--- src/rtl/wb_pkg.sv ---
// Shared types and constants for the writeback stage: FSM state encoding and
// register-file geometry.
package wb_pkg;

  localparam int NUM_REGS   = 8;
  localparam int REG_ADDR_W = 3;

  typedef enum logic [1:0] {
    IDLE      = 2'd0,
    WAIT_LOAD = 2'd1,
    WRITE     = 2'd2
  } wb_state_e;

endpackage

--- src/rtl/writeback_stage_if.sv ---
// Instruction hand-off from the execute/memory stage into writeback.
// Valid/ready: a transfer happens on a rising edge where in_valid and in_ready are
// both 1; the producer holds its fields stable while in_valid=1 and in_ready=0.
interface writeback_stage_if
  import wb_pkg::*;
#(
  parameter int D_SIZE = 32
);

  logic                  in_valid;
  logic                  in_ready;
  logic [REG_ADDR_W-1:0] in_dest;
  logic [D_SIZE-1:0]     in_result;
  logic                  in_we;
  logic                  in_is_load;

  modport master (
    output in_valid, in_dest, in_result, in_we, in_is_load,
    input  in_ready
  );

  modport slave (
    input  in_valid, in_dest, in_result, in_we, in_is_load,
    output in_ready
  );

endinterface

--- src/rtl/writeback_stage.sv ---
// Writeback stage: registers ALU results or waits for load data, then drives a
// single-cycle register-file write; tracks the busy register and write count.
module writeback_stage
  import wb_pkg::*;
#(
  parameter int A_SIZE = 10,
  parameter int D_SIZE = 32
) (
  input  logic                  clk,
  input  logic                  reset,
  writeback_stage_if.slave      in_bus,
  input  logic                  mem_rvalid,
  input  logic [D_SIZE-1:0]     mem_rdata,
  output logic [REG_ADDR_W-1:0] dest_wb,
  output logic [D_SIZE-1:0]     result_wb,
  output logic                  write_en,
  output logic [NUM_REGS-1:0]   pending,
  output logic [15:0]           retired,
  output logic                  err_rvalid,
  output wb_state_e             state_dbg
);

  // Address width only keeps the parameter list uniform with sibling stages.
  localparam int unused_a_size = A_SIZE;

  wb_state_e             state, state_next;
  logic [REG_ADDR_W-1:0] dest_q;
  logic [D_SIZE-1:0]     result_q;
  logic                  we_q;
  logic                  accept;

  assign accept = in_bus.in_valid & in_bus.in_ready;

  always_ff @(posedge clk) begin
    if (reset) begin
      state <= IDLE;
    end else begin
      state <= state_next;
    end
  end

  always_comb begin
    state_next      = state;
    in_bus.in_ready = 1'b0;
    unique case (state)
      IDLE, WRITE: begin
        in_bus.in_ready = 1'b1;
        if (accept && in_bus.in_is_load) begin
          state_next = WAIT_LOAD;
        end else if (accept && in_bus.in_we) begin
          state_next = WRITE;
        end else begin
          state_next = IDLE;
        end
      end
      WAIT_LOAD: begin
        if (mem_rvalid) begin
          state_next = we_q ? WRITE : IDLE;
        end
      end
      default: state_next = IDLE;
    endcase
  end

  // Capture registers double as the register-file write port.
  always_ff @(posedge clk) begin
    if (reset) begin
      dest_q     <= '0;
      result_q   <= '0;
      we_q       <= 1'b0;
      retired    <= '0;
      err_rvalid <= 1'b0;
    end else begin
      if (accept && in_bus.in_is_load) begin
        dest_q <= in_bus.in_dest;
        we_q   <= in_bus.in_we;
      end else if (accept && in_bus.in_we) begin
        dest_q   <= in_bus.in_dest;
        result_q <= in_bus.in_result;
        we_q     <= 1'b1;
      end
      if (state == WAIT_LOAD && mem_rvalid) begin
        result_q <= mem_rdata;
      end
      if (state == WRITE) begin
        retired <= retired + 16'd1;
      end
      // Read data with no outstanding load is a protocol violation.
      if (mem_rvalid && state != WAIT_LOAD) begin
        err_rvalid <= 1'b1;
      end
    end
  end

  always_comb begin
    pending = '0;
    if (state == WRITE || (state == WAIT_LOAD && we_q)) begin
      pending = NUM_REGS'(1) << dest_q;
    end
  end

  assign write_en  = (state == WRITE);
  assign dest_wb   = dest_q;
  assign result_wb = result_q;
  assign state_dbg = state;

endmodule

--- src/flat_wrapper.sv ---
// flat-port wrapper written by rule: the top's interface ports become plain ports
module writeback_stage_flat import wb_pkg::*;
#(
  parameter int A_SIZE = 10,
  parameter int D_SIZE = 32
)
  (clk, reset, mem_rvalid, mem_rdata, dest_wb, result_wb, write_en, pending, retired, err_rvalid, state_dbg, in_bus_in_valid, in_bus_in_dest, in_bus_in_result, in_bus_in_we, in_bus_in_is_load, in_bus_in_ready);
  writeback_stage_if #(.D_SIZE(D_SIZE)) in_bus_i ();
  input  logic clk;
  input  logic reset;
  input  logic mem_rvalid;
  input  logic [D_SIZE-1:0] mem_rdata;
  output logic [REG_ADDR_W-1:0] dest_wb;
  output logic [D_SIZE-1:0] result_wb;
  output logic write_en;
  output logic [NUM_REGS-1:0] pending;
  output logic [15:0] retired;
  output logic err_rvalid;
  output wb_state_e state_dbg;
  input wire logic [$bits(in_bus_i.in_valid)-1:0] in_bus_in_valid;
  input wire logic [$bits(in_bus_i.in_dest)-1:0] in_bus_in_dest;
  input wire logic [$bits(in_bus_i.in_result)-1:0] in_bus_in_result;
  input wire logic [$bits(in_bus_i.in_we)-1:0] in_bus_in_we;
  input wire logic [$bits(in_bus_i.in_is_load)-1:0] in_bus_in_is_load;
  output wire logic [$bits(in_bus_i.in_ready)-1:0] in_bus_in_ready;
  assign in_bus_i.in_valid = in_bus_in_valid;
  assign in_bus_i.in_dest = in_bus_in_dest;
  assign in_bus_i.in_result = in_bus_in_result;
  assign in_bus_i.in_we = in_bus_in_we;
  assign in_bus_i.in_is_load = in_bus_in_is_load;
  assign in_bus_in_ready = in_bus_i.in_ready;
  writeback_stage #(.A_SIZE(A_SIZE), .D_SIZE(D_SIZE)) u_core (.clk(clk), .reset(reset), .in_bus(in_bus_i), .mem_rvalid(mem_rvalid), .mem_rdata(mem_rdata), .dest_wb(dest_wb), .result_wb(result_wb), .write_en(write_en), .pending(pending), .retired(retired), .err_rvalid(err_rvalid), .state_dbg(state_dbg));
endmodule
--- config.mk ---
export PLATFORM = asap7
export DESIGN_NAME = writeback_stage_flat
export DESIGN_NICKNAME = d
export VERILOG_FILES = /design/src/rtl/wb_pkg.sv /design/src/rtl/writeback_stage_if.sv /design/src/rtl/writeback_stage.sv /design/src/flat_wrapper.sv
export SDC_FILE = /design/constraint.sdc
export NUM_CORES = 1
export LEC_CHECK = 0
export BUFFER_PORTS_ARGS = -buffer_cell BUFx4_ASAP7_75t_R
export CAP_MARGIN = 5
export CORE_MARGIN = 1
export CORE_UTILIZATION = 37
export CORNER = BC
export DETAILED_ROUTE_END_ITERATION = 10
export PLACE_DENSITY_LB_ADDON = 0.1
export SYNTH_ARGS = -nofsm -noshare
export SYNTH_HDL_FRONTEND = slang
export SYNTH_SLANG_ARGS = --single-unit
--- constraint.sdc ---
# times in ps, capacitances in fF
create_clock -name clk -period 545 [get_ports clk]
set_clock_uncertainty 10 [all_clocks]
set_input_delay 109 -clock clk [delete_from_list [all_inputs] [get_ports clk]]
set_output_delay 109 -clock clk [all_outputs]
set_load 5 [all_outputs]
==> results of run 1 <==
==> logic make-up after synthesis <==
logic type	share of synthesized area [%]
AOI/OAI and AO/OA	13.2
and+or+nand+nor	34.7
xor gates and xnor gates	2.08
DFF	38.8
buffers and inverters	11.2
==> power groups by stage <==
stage	Sequential, W	Combinational, W	Clock (W)
CTS	0.000168	0.0000842	0.0000697
global route	0.000168	0.0000872	0.0000733
detailed placement	0.000173	0.0000839	0
floorplan	0.000173	0.0000500	0
global placement	0.000173	0.0000835	0
finish	0.000168	0.0000836	0.0000679
==> flip-flops by register name, summed over array words and instances, names as in the netlist <==
register	flops
u_core.result_wb	32
u_core.retired	16
u_core.dest_wb	3
u_core.state_dbg	2
u_core.err_rvalid	1
u_core.we_q	1
==> metrics by stage <==
step / hold slack (ps) / area [µm²]
final: 39.1 / 56.1
after global routing: 40.7 / 56.1
after CTS: 39.2 / 56.1
after detailed placement: 37.4 / 55.5
after global placement: 37.1 / 55.5
after floorplan: 35.8 / 41.3
==> path summary, 6_finish.rpt <==
kind | start | end | slack, ps | cells past startpoint
worst max-delay path | u_core.state_dbg[1]$_SDFFE_PP0P_ | pending[0] | 206 | 6
worst min-delay path | u_core.retired[14]$_SDFFE_PP0P_ | u_core.retired[14]$_SDFFE_PP0P_ | 39 | 2
worst max register to register | u_core.state_dbg[0]$_SDFFE_PP0P_ | u_core.result_wb[16]$_SDFFE_PP0P_ | 254 | 5
worst min register to register | u_core.retired[14]$_SDFFE_PP0P_ | u_core.retired[14]$_SDFFE_PP0P_ | 39 | 2
==> layer usage <==
layer | global-route usage (%) | wire, µm | up-vias
M3 | 12.1 | 387 | 221
M6 | 0 | 0 | 0
M7 | 0 | 0 | -
M1 | - | - | 1367
M2 | 17.4 | 414 | 1738
M4 | 4.02 | 113 | 75
M5 | 3.84 | 74 | 0
==> placed cells by master (no fill, tap or decap) <==
| cell | count |
|---|---|
| INVx3 | 2 |
| INVx4 | 1 |
| OR4x2 | 2 |
| AOI21x1 | 2 |
| OR3x1 | 36 |
| OR4x1 | 1 |
| INVx1 | 60 |
| XNOR2x2 | 1 |
| BUFx2 | 6 |
| OR3x4 | 2 |
| NOR2x1 | 33 |
| AND2x2 | 40 |
| XNOR2x1 | 4 |
| AO21x1 | 4 |
| BUFx4 | 136 |
| OAI21x1 | 4 |
| OR5x1 | 4 |
| NAND2x1 | 15 |
| OA21x2 | 1 |
| AND3x2 | 2 |
| AND3x1 | 18 |
| OR2x2 | 6 |
| DFFHQNx1 | 55 |
| AND2x4 | 1 |
| OA211x2 | 36 |
| AO32x1 | 1 |
==> area by class of cell <==
type | instances | area, µm²
clock buffer | 6 | 0.437
clock inverter | 2 | 0.146
fill | 605 | 51.9
inverter | 61 | 2.71
multi-input combinational | 213 | 20.7
sequential | 55 | 16.0
tap | 76 | 2.22
timing repair buffer | 136 | 13.9
==> critical path, stage by stage, from the launching register on <==
cell and delay (ps):
DFFHQNx1 59, INVx1 24, NAND2x1 21, OAI21x1 17, AND2x2 20, AND3x1 13
BUFx4 21
==> key figures, run 1 <==
Placed design
  – Port bufs: 136
  – Worst slack at placement: 203 ps
  – Post-DP HPWL: 713 µm
  – Routability congestion estimate: 0.514
  – Dpl cells: 541

Logic synthesis
  – #FFs+latches synth: 55
  – Largest cells by area after synthesis: DFFHQNx1, OA211x2, AND2x2
  – Top-count cell post-synth: INVx1
  – Ys async rst share: 0%
  – Mean Syn Cell Area: 0.118 µm²
  – Syn_nets: 423
  – Synth cell types: 26
  – Main synth FF type: DFFHQNx1
  – Area share of the largest cell type after synthesis: 38.8%
  – Post-Syn Instances: 350
  – Commonest cells post-synth: INVx1, DFFHQNx1, AND2x2
  – Register area share after synthesis: 38.8%
  – Cell taking the most area after synthesis: DFFHQNx1
  – Synthesized area: 41.3 µm²
  – Synth Warn #: 1

Timing
  – Achievable Freq: 2.95 GHz
  – Period utilization: 62.2%
  – Final min period: 339 ps
  – Slew HR: 23.3%
  – Slew @ Worst Pin: 246 ps
  – Final Hold Viols: 0
  – Setup TNS: 0 ps
  – Worst setup margin: 206 ps
  – Final Setup Violations: 0
  – RSZ-0062 raised after global routing: false
  – Final slew viol count: 0

Pwr
  – Comb pwr share: 26.2%
  – Maximum vdd drop: 0.00179 V
  – Pwr per Cell Area: 5680 mW/mm²
  – Seq pwr share: 52.5%
  – Sw Pwr: 0.0000917 W
  – Leak Pwr: 39.5 nW
  – Power Total: 0.000319 W
  – Clock share of power: 21.3%
  – Sw frac: 28.8%
  – Pint: 0.000227 W

Drt
  – 1st-pass router iterations: 2
  – Via density: 6.19
  – Routed wire length: 989 µm
  – Final ANT Viol Nets: 0
  – Avg WL per Cell: 1.80 µm
  – Iter 0 DRT Violations: 89
  – Total number of vias: 3401
  – # DRC: 0

Global routing
  – Global-route usage over all layers: 7.50%
  – First-pass GRT wire length: 1560 µm
  – Largest net degree at the start of global routing: 66
  – Number of global-route vias before repair: 3270
  – Global route overflow: 0

Clocking
  – Root Buffer: BUFx2
  – Worst skew pair latency: 44 ps
  – CTS H-tree depth: 2
  – Setup repair bufs after CTS: 0
  – Total CTS buffers: 5
  – Cts repair resizes: 0
  – CTS Hold Buffers Added: 0
  – Clock sinks: 55
  – Clock Path Buffers: 2
  – Clock Pin Slew Worst Setup and Hold Paths: 36 ps
  – CTS tree: done

Cells and area
  – Ant diodes: 0
  – Layout cell share with drive strength beyond 1: 49.9%
  – Post-Layout Cell Count: 549
  – Final nets: 545
  – Finished Core Util: 51.9%
  – Area grow syn2layout: 35.7%

Run status
  – Status: finished, final reports clean

Critical path
  – Crit Path Max Fanout: 7
  – Critical path arrival: 220 ps
  – Critical Path RT: 426 ps
  – Critical path endpoint category: output pin
  – Critical setup path kind: register to output pin
  – Startpoint types: register

Die
  – I/O pins: 137
  – Die ar.: 158 µm²
  – DIE WIDTH: 12.6 µm
  – Core ar.: 108 µm²
  – Initial core utilization: 38.3%
  – # rows: 38
  – Die height: 12.6 µm

Min path
  – Hold Crit Class: register to register

Run
  – Max_cap viols: 0
No activity file was read; power rests on OpenSTA's default activity.
==> run 2, diff against run 1 <==
==> constraint.sdc (replaced) <==
# times in ps, capacitances in fF
create_clock -name clk -period 290 [get_ports clk]
set_clock_uncertainty 10 [all_clocks]
set_input_delay 58 -clock clk [delete_from_list [all_inputs] [get_ports clk]]
set_output_delay 58 -clock clk [all_outputs]
set_load 5 [all_outputs]
==> key figures, run 2 (synthesized netlist as in run 1, its figures left out) <==
Timing
  – Final slew viol count: 0
  – RSZ-0062 raised after global routing: false
  – Final Setup Violations: 0
  – Slew HR: 57.6%
  – Setup TNS: 0 ps
  – Final min period: 274 ps
  – Slew @ Worst Pin: 136 ps
  – Final Hold Viols: 0
  – Achievable Freq: 3.65 GHz
  – Period utilization: 94.5%

Drt
  – Wire length on M3: 409 µm
  – Final ANT Viol Nets: 0
  – Avg WL per Cell: 1.77 µm
  – Iter 0 DRT Violations: 72
  – 1st-pass router iterations: 2
  – M4 wire len: 103 µm
  – Routed wire length: 984 µm
  – WL M2: 407 µm
  – # DRC: 0
  – Via density: 6.15
  – Total number of vias: 3423

Critical path
  – Startpoint types: register
  – Critical setup path kind: register to output pin
  – Critical path arrival: 206 ps
  – RR Endpoint: u_core.result_wb[26]$_SDFFE_PP0P_
  – Worst-case reg-to-reg path depth: 7
  – Reg2Reg Setup Slack: 31 ps
  – FF-to-FF Start: u_core.state_dbg[0]$_SDFFE_PP0P_
  – Critical Path RT: 222 ps
  – Critical path endpoint category: output pin
  – Crit Path Max Fanout: 7

Clocking
  – CTS Hold Buffers Added: 0
  – CTS H-tree depth: 2
  – Root Buffer: BUFx2
  – Clock Pin Slew Worst Setup and Hold Paths: 40 ps
  – Total CTS buffers: 5
  – Clock Path Buffers: 2
  – Clock sinks: 55
  – Worst skew pair latency: 45 ps
  – CTS tree: done

Placed design
  – Port bufs: 136
  – Post-DP HPWL: 725 µm
  – Dpl cells: 545
  – Routability congestion estimate: 0.515

Run status
  – Status: finished, final reports clean

Min path
  – Min-Delay Path Depth: 2
  – Hold Crit Class: input pin to register
  – Worst Hold End: u_core.result_wb[14]$_SDFFE_PP0P_
  – Hold Startpoint: reset

Die
  – Die height: 12.6 µm
  – Die ar.: 158 µm²
  – DIE WIDTH: 12.6 µm
  – I/O pins: 137
  – # rows: 38
  – Core ar.: 108 µm²
  – Initial core utilization: 38.3%

Global routing
  – Global-route usage over all layers: 7.49%
  – Number of global-route vias before repair: 3425
  – Largest net degree at the start of global routing: 66
  – First-pass GRT wire length: 1580 µm
  – Global route overflow: 0

Pwr
  – Leak Pwr: 40.9 nW
  – Pint: 0.000449 W
  – Power Total: 0.000624 W
  – Pwr per Cell Area: 10900 mW/mm²
  – Maximum vdd drop: 0.00394 V
  – Sw Pwr: 0.000176 W
  – Comb pwr share: 25.4%
  – Sw frac: 28.1%
  – Clock share of power: 24.2%
  – Seq pwr share: 50.4%

Cells and area
  – Area grow syn2layout: 38.2%
  – Commonest non-fill, non-tap cells in the layout: BUFx4, INVx1, DFFHQNx1
  – Commonest non-fill, non-tap cell in the layout: BUFx4
  – Max FFs per register: 32
  – Post-Layout Cell Count: 557
  – Layout cell share with drive strength beyond 1: 51.1%
  – Ant diodes: 0
  – Final nets: 553

Run
  – Max_cap viols: 0
run 2: layout make-up:
type	count	area (µm²)
multi-input cells	213	20.7
repair buffers	144	14.7
flip-flops and latches	55	16.1
fillers	622	50.9
inverters	61	2.71
well taps	76	2.22
clock buffers	6	0.598
clock inverters	2	0.175
run 2: critical path, cell delays in order, from the launching register on:
cell,delay [ps]
DFFHQNx2,59
INVx4,13
NAND2x1,13
OAI21x1,17
AND2x2,21
AND3x1,18
BUFx4,21
run 2: worst max-delay path by stage:
stage / cells after the start / endpoint / startpoint / slack (ps)
CTS: 6 / pending[0] / u_core.state_dbg[0]$_SDFFE_PP0P_ / 2
floorplan: 5 / pending[4] / u_core.state_dbg[0]$_SDFFE_PP0P_ / 54
finish: 6 / pending[0] / u_core.state_dbg[0]$_SDFFE_PP0P_ / 16
global placement: 7 / u_core.result_wb[8]$_SDFFE_PP0P_ / in_bus_in_valid / 53
detailed placement: 7 / u_core.result_wb[31]$_SDFFE_PP0P_ / in_bus_in_valid / 53
global route: 6 / pending[6] / u_core.state_dbg[0]$_SDFFE_PP0P_ / 5
run 2: repair_timing:
action | CTS | global route
setup endpoints to repair | 6 | 6
gates cloned | 0 | 0
gates resized for setup | 1 | 1
pin swaps | 0 | 0
setup buffers | 0 | 4
run 2: through the flow:
| step | hold slack (ps) | worst slack, ps | utilization, % | instance area [µm²] |
|---|---|---|---|---|
| global placement | 37.1 | 53.4 | 51.8 | 56.0 |
| detailed placement | 37.4 | 52.8 | 51.8 | 56.0 |
| finish | 10.3 | 15.9 | 52.9 | 57.2 |
| global route | 7.99 | 4.98 | 52.9 | 57.2 |
| CTS | 10.7 | 1.95 | 52.6 | 56.8 |
| floorplan | 35.8 | 54.3 | - | 41.3 |
run 2: power by group through the flow:
stage	combinational, W	sequential (W)	clock (W)
floorplan	0.0000940	0.000325	0
global placement	0.000157	0.000326	0
detailed placement	0.000157	0.000326	0
CTS	0.000158	0.000315	0.000154
global route	0.000165	0.000316	0.000161
finish	0.000159	0.000315	0.000151
run 2: routing by layer:
metal | global-route usage (%) | vias up | share of wire, %
M1 | - | 1383 | -
M2 | 17.2 | 1753 | 41
M3 | 12.9 | 212 | 42
M4 | 3.80 | 75 | 10
M5 | 3.21 | 0 | 6.4
M6 | 0 | 0 | 0
M7 | 0 | - | 0
==> run 3, diff against run 2 <==
--- a/config.mk
+++ b/config.mk
@@ -5,10 +5,11 @@
 export SDC_FILE = /design/constraint.sdc
 export NUM_CORES = 1
 export LEC_CHECK = 0
+export ABC_AREA = 1
 export BUFFER_PORTS_ARGS = -buffer_cell BUFx4_ASAP7_75t_R
 export CAP_MARGIN = 5
 export CORE_MARGIN = 1
-export CORE_UTILIZATION = 37
+export CORE_UTILIZATION = 35
 export CORNER = BC
 export DETAILED_ROUTE_END_ITERATION = 10
 export PLACE_DENSITY_LB_ADDON = 0.1
==> constraint.sdc (replaced) <==
# times in ps, capacitances in fF
create_clock -name clk -period 320 [get_ports clk]
set_clock_uncertainty 10 [all_clocks]
set_input_delay 64 -clock clk [delete_from_list [all_inputs] [get_ports clk]]
set_output_delay 64 -clock clk [all_outputs]
set_load 5 [all_outputs]
==> key figures, run 3 <==
Logic synthesis
  – Largest cells by area after synthesis: DFFHQNx1, NOR2x1, AO21x1
  – Synth cell types: 27
  – #FFs+latches synth: 55
  – Register area share after synthesis: 34.6%
  – Cell taking the most area after synthesis: DFFHQNx1
  – Post-Syn Instances: 426
  – Synthesized area: 46.4 µm²
  – Mean Syn Cell Area: 0.109 µm²
  – Ys async rst share: 0%
  – Area share of the largest cell type after synthesis: 34.6%
  – Commonest cells post-synth: NOR2x1, INVx1, AO21x1
  – Syn_nets: 499
  – Main synth FF type: DFFHQNx1
  – Synth Warn #: 1
  – Top-count cell post-synth: NOR2x1

Critical path
  – Worst-case reg-to-reg path depth: 6
  – Critical Path RT: 246 ps
  – Startpoint types: register
  – Crit Path Max Fanout: 6
  – Critical setup path kind: register to output pin
  – Critical path endpoint category: output pin
  – Critical path arrival: 212 ps

Cells and area
  – Area grow syn2layout: 34.0%
  – Layout cell share with drive strength beyond 1: 32.8%
  – Max FFs per register: 32
  – Commonest non-fill, non-tap cell in the layout: BUFx4
  – Storage cell area: 16.0 µm²
  – Commonest non-fill, non-tap cells in the layout: BUFx4, NOR2x1, INVx1
  – Final nets: 629
  – Multi-input gate area: 24.4 µm²
  – Filler instances: 775
  – Ant diodes: 0

Timing
  – Final min period: 286 ps
  – Final slew viol count: 0
  – Final Hold Viols: 0
  – Worst setup margin: 34.0 ps
  – RSZ-0062 raised after global routing: false
  – Final Setup Violations: 0
  – Setup TNS: 0 ps
  – Period utilization: 89.4%
  – Slew HR: 69.4%
  – Slew @ Worst Pin: 97.8 ps
  – Achievable Freq: 3.50 GHz

Placed design
  – Routability congestion estimate: 0.529
  – Post-DP HPWL: 762 µm
  – Worst slack at placement: 74.7 ps
  – Port bufs: 136

Clocking
  – Setup repair bufs after CTS: 0
  – CTS tree: done
  – Clock Pin Slew Worst Setup and Hold Paths: 20 ps
  – Clock sinks: 55
  – Root Buffer: BUFx4
  – Total CTS buffers: 5
  – Cts repair resizes: 0
  – CTS H-tree depth: 2
  – CTS Hold Buffers Added: 0
  – Worst skew pair latency: 45 ps
  – Clock Path Buffers: 2

Pwr
  – Maximum vdd drop: 0.00280 V
  – Pint: 0.000402 W
  – Sw Pwr: 0.000171 W
  – Leak Pwr: 36.9 nW
  – Clock share of power: 21.1%
  – Pwr per Cell Area: 9230 mW/mm²
  – Comb pwr share: 28.9%
  – Sw frac: 29.8%
  – Seq pwr share: 50.0%

Drt
  – M4 wire len: 107 µm
  – Via density: 5.48
  – Avg WL per Cell: 1.46 µm
  – WL M2: 354 µm
  – 1st-pass router iterations: 4
  – Iter 0 DRT Violations: 14
  – Wire length on M3: 397 µm
  – Final ANT Viol Nets: 0
  – Total number of vias: 3504
  – Routed wire length: 932 µm
  – # DRC: 0

Global routing
  – First-pass GRT wire length: 1560 µm
  – Global Route M4 Usage: 3.91%
  – M3 Use GR: 12.0%
  – Number of global-route vias before repair: 3557
  – M2 Usage GRT: 13.4%
  – Global route overflow: 0
  – Global-route usage over all layers: 6.65%
  – Largest net degree at the start of global routing: 42
  – Top Usage Layer GRT: M2

Die
  – DIE WIDTH: 13.5 µm
  – Initial core utilization: 35.7%
  – Die ar.: 182 µm²
  – Die height: 13.5 µm
  – I/O pins: 137
  – # rows: 42
  – Core ar.: 130 µm²

Run status
  – Status: finished, final reports clean

Min path
  – Hold Crit Class: input pin to register
  – Min-Delay Path Depth: 2

Run
  – Max_cap viols: 0
==> run 3: final cells by class <==
type                            instances  area share (%)
Timing Repair Buffer                  141            23.2
Multi-Input combinational cell        259            39.3
Tap cell                               84            3.94
Sequential cell                        55            25.8
Inverter                               94            6.78
Clock buffer                            6           0.939
==> run 3: worst max-delay path, cell delays in order, from the launching register on <==
cell and delay, ps:
DFFHQNx1 64, NOR2x2 27, AO21x1 23, AND2x2 19, AND3x1 12, BUFx4 21
==> run 3: path summary, 6_finish.rpt <==
| kind | from | end | slack (ps) |
|---|---|---|---|
| hold reg to reg | u_core.result_wb[20]$_SDFFE_PP0P_ | u_core.result_wb[20]$_SDFFE_PP0P_ | 36 |
| hold / removal | in_bus_in_dest[0] | u_core.dest_wb[0]$_SDFFE_PP0P_ | 33 |
| setup reg to reg | u_core.state_dbg[0]$_SDFFE_PP0P_ | u_core.result_wb[21]$_SDFFE_PP0P_ | 71 |
| setup / recovery | u_core.state_dbg[0]$_SDFFE_PP0P_ | pending[3] | 34 |
==> run 3: routing by layer <==
| layer | vias to the layer above | share of wire (%) |
|---|---|---|
| M1 | 1539 | - |
| M2 | 1713 | 38 |
| M3 | 180 | 43 |
| M4 | 72 | 11 |
| M5 | 0 | 7.6 |
| M6 | 0 | 0 |
| M7 | - | 0 |
==> run 3: power by group through the flow <==
stage | logic [W] | registers, W | clock network, W
2_1_floorplan | 0.000105 | 0.000296 | 0
3_3_place_gp | 0.000167 | 0.000297 | 0
3_5_place_dp | 0.000167 | 0.000297 | 0
4_1_cts | 0.000168 | 0.000287 | 0.000126
5_1_grt | 0.000174 | 0.000288 | 0.000131
6_report | 0.000166 | 0.000287 | 0.000121
==> run 3: cells by family after synthesis <==
| group | count (synthesis) | synth area share, % |
|---|---|---|
| simple gates | 170 | 34.7 |
| compound gates | 89 | 18.0 |
| flops | 55 | 34.6 |
| buf+inv | 112 | 12.7 |
==> run 3: through the flow <==
| step | instances | utilization, % | area [µm²] | power (W) | hold slack (ps) |
|---|---|---|---|---|---|
| after floorplan | 426 | - | 46.4 | 0.000401 | 33.6 |
| after global placement | 633 | 47.4 | 61.6 | 0.000464 | 35.4 |
| after detailed placement | 633 | 47.4 | 61.6 | 0.000465 | 35.4 |
| after CTS | 639 | 47.9 | 62.1 | 0.000580 | 31.5 |
| after global routing | 639 | 47.9 | 62.1 | 0.000593 | 30.6 |
| final | 639 | 47.9 | 62.1 | 0.000573 | 33.4 |
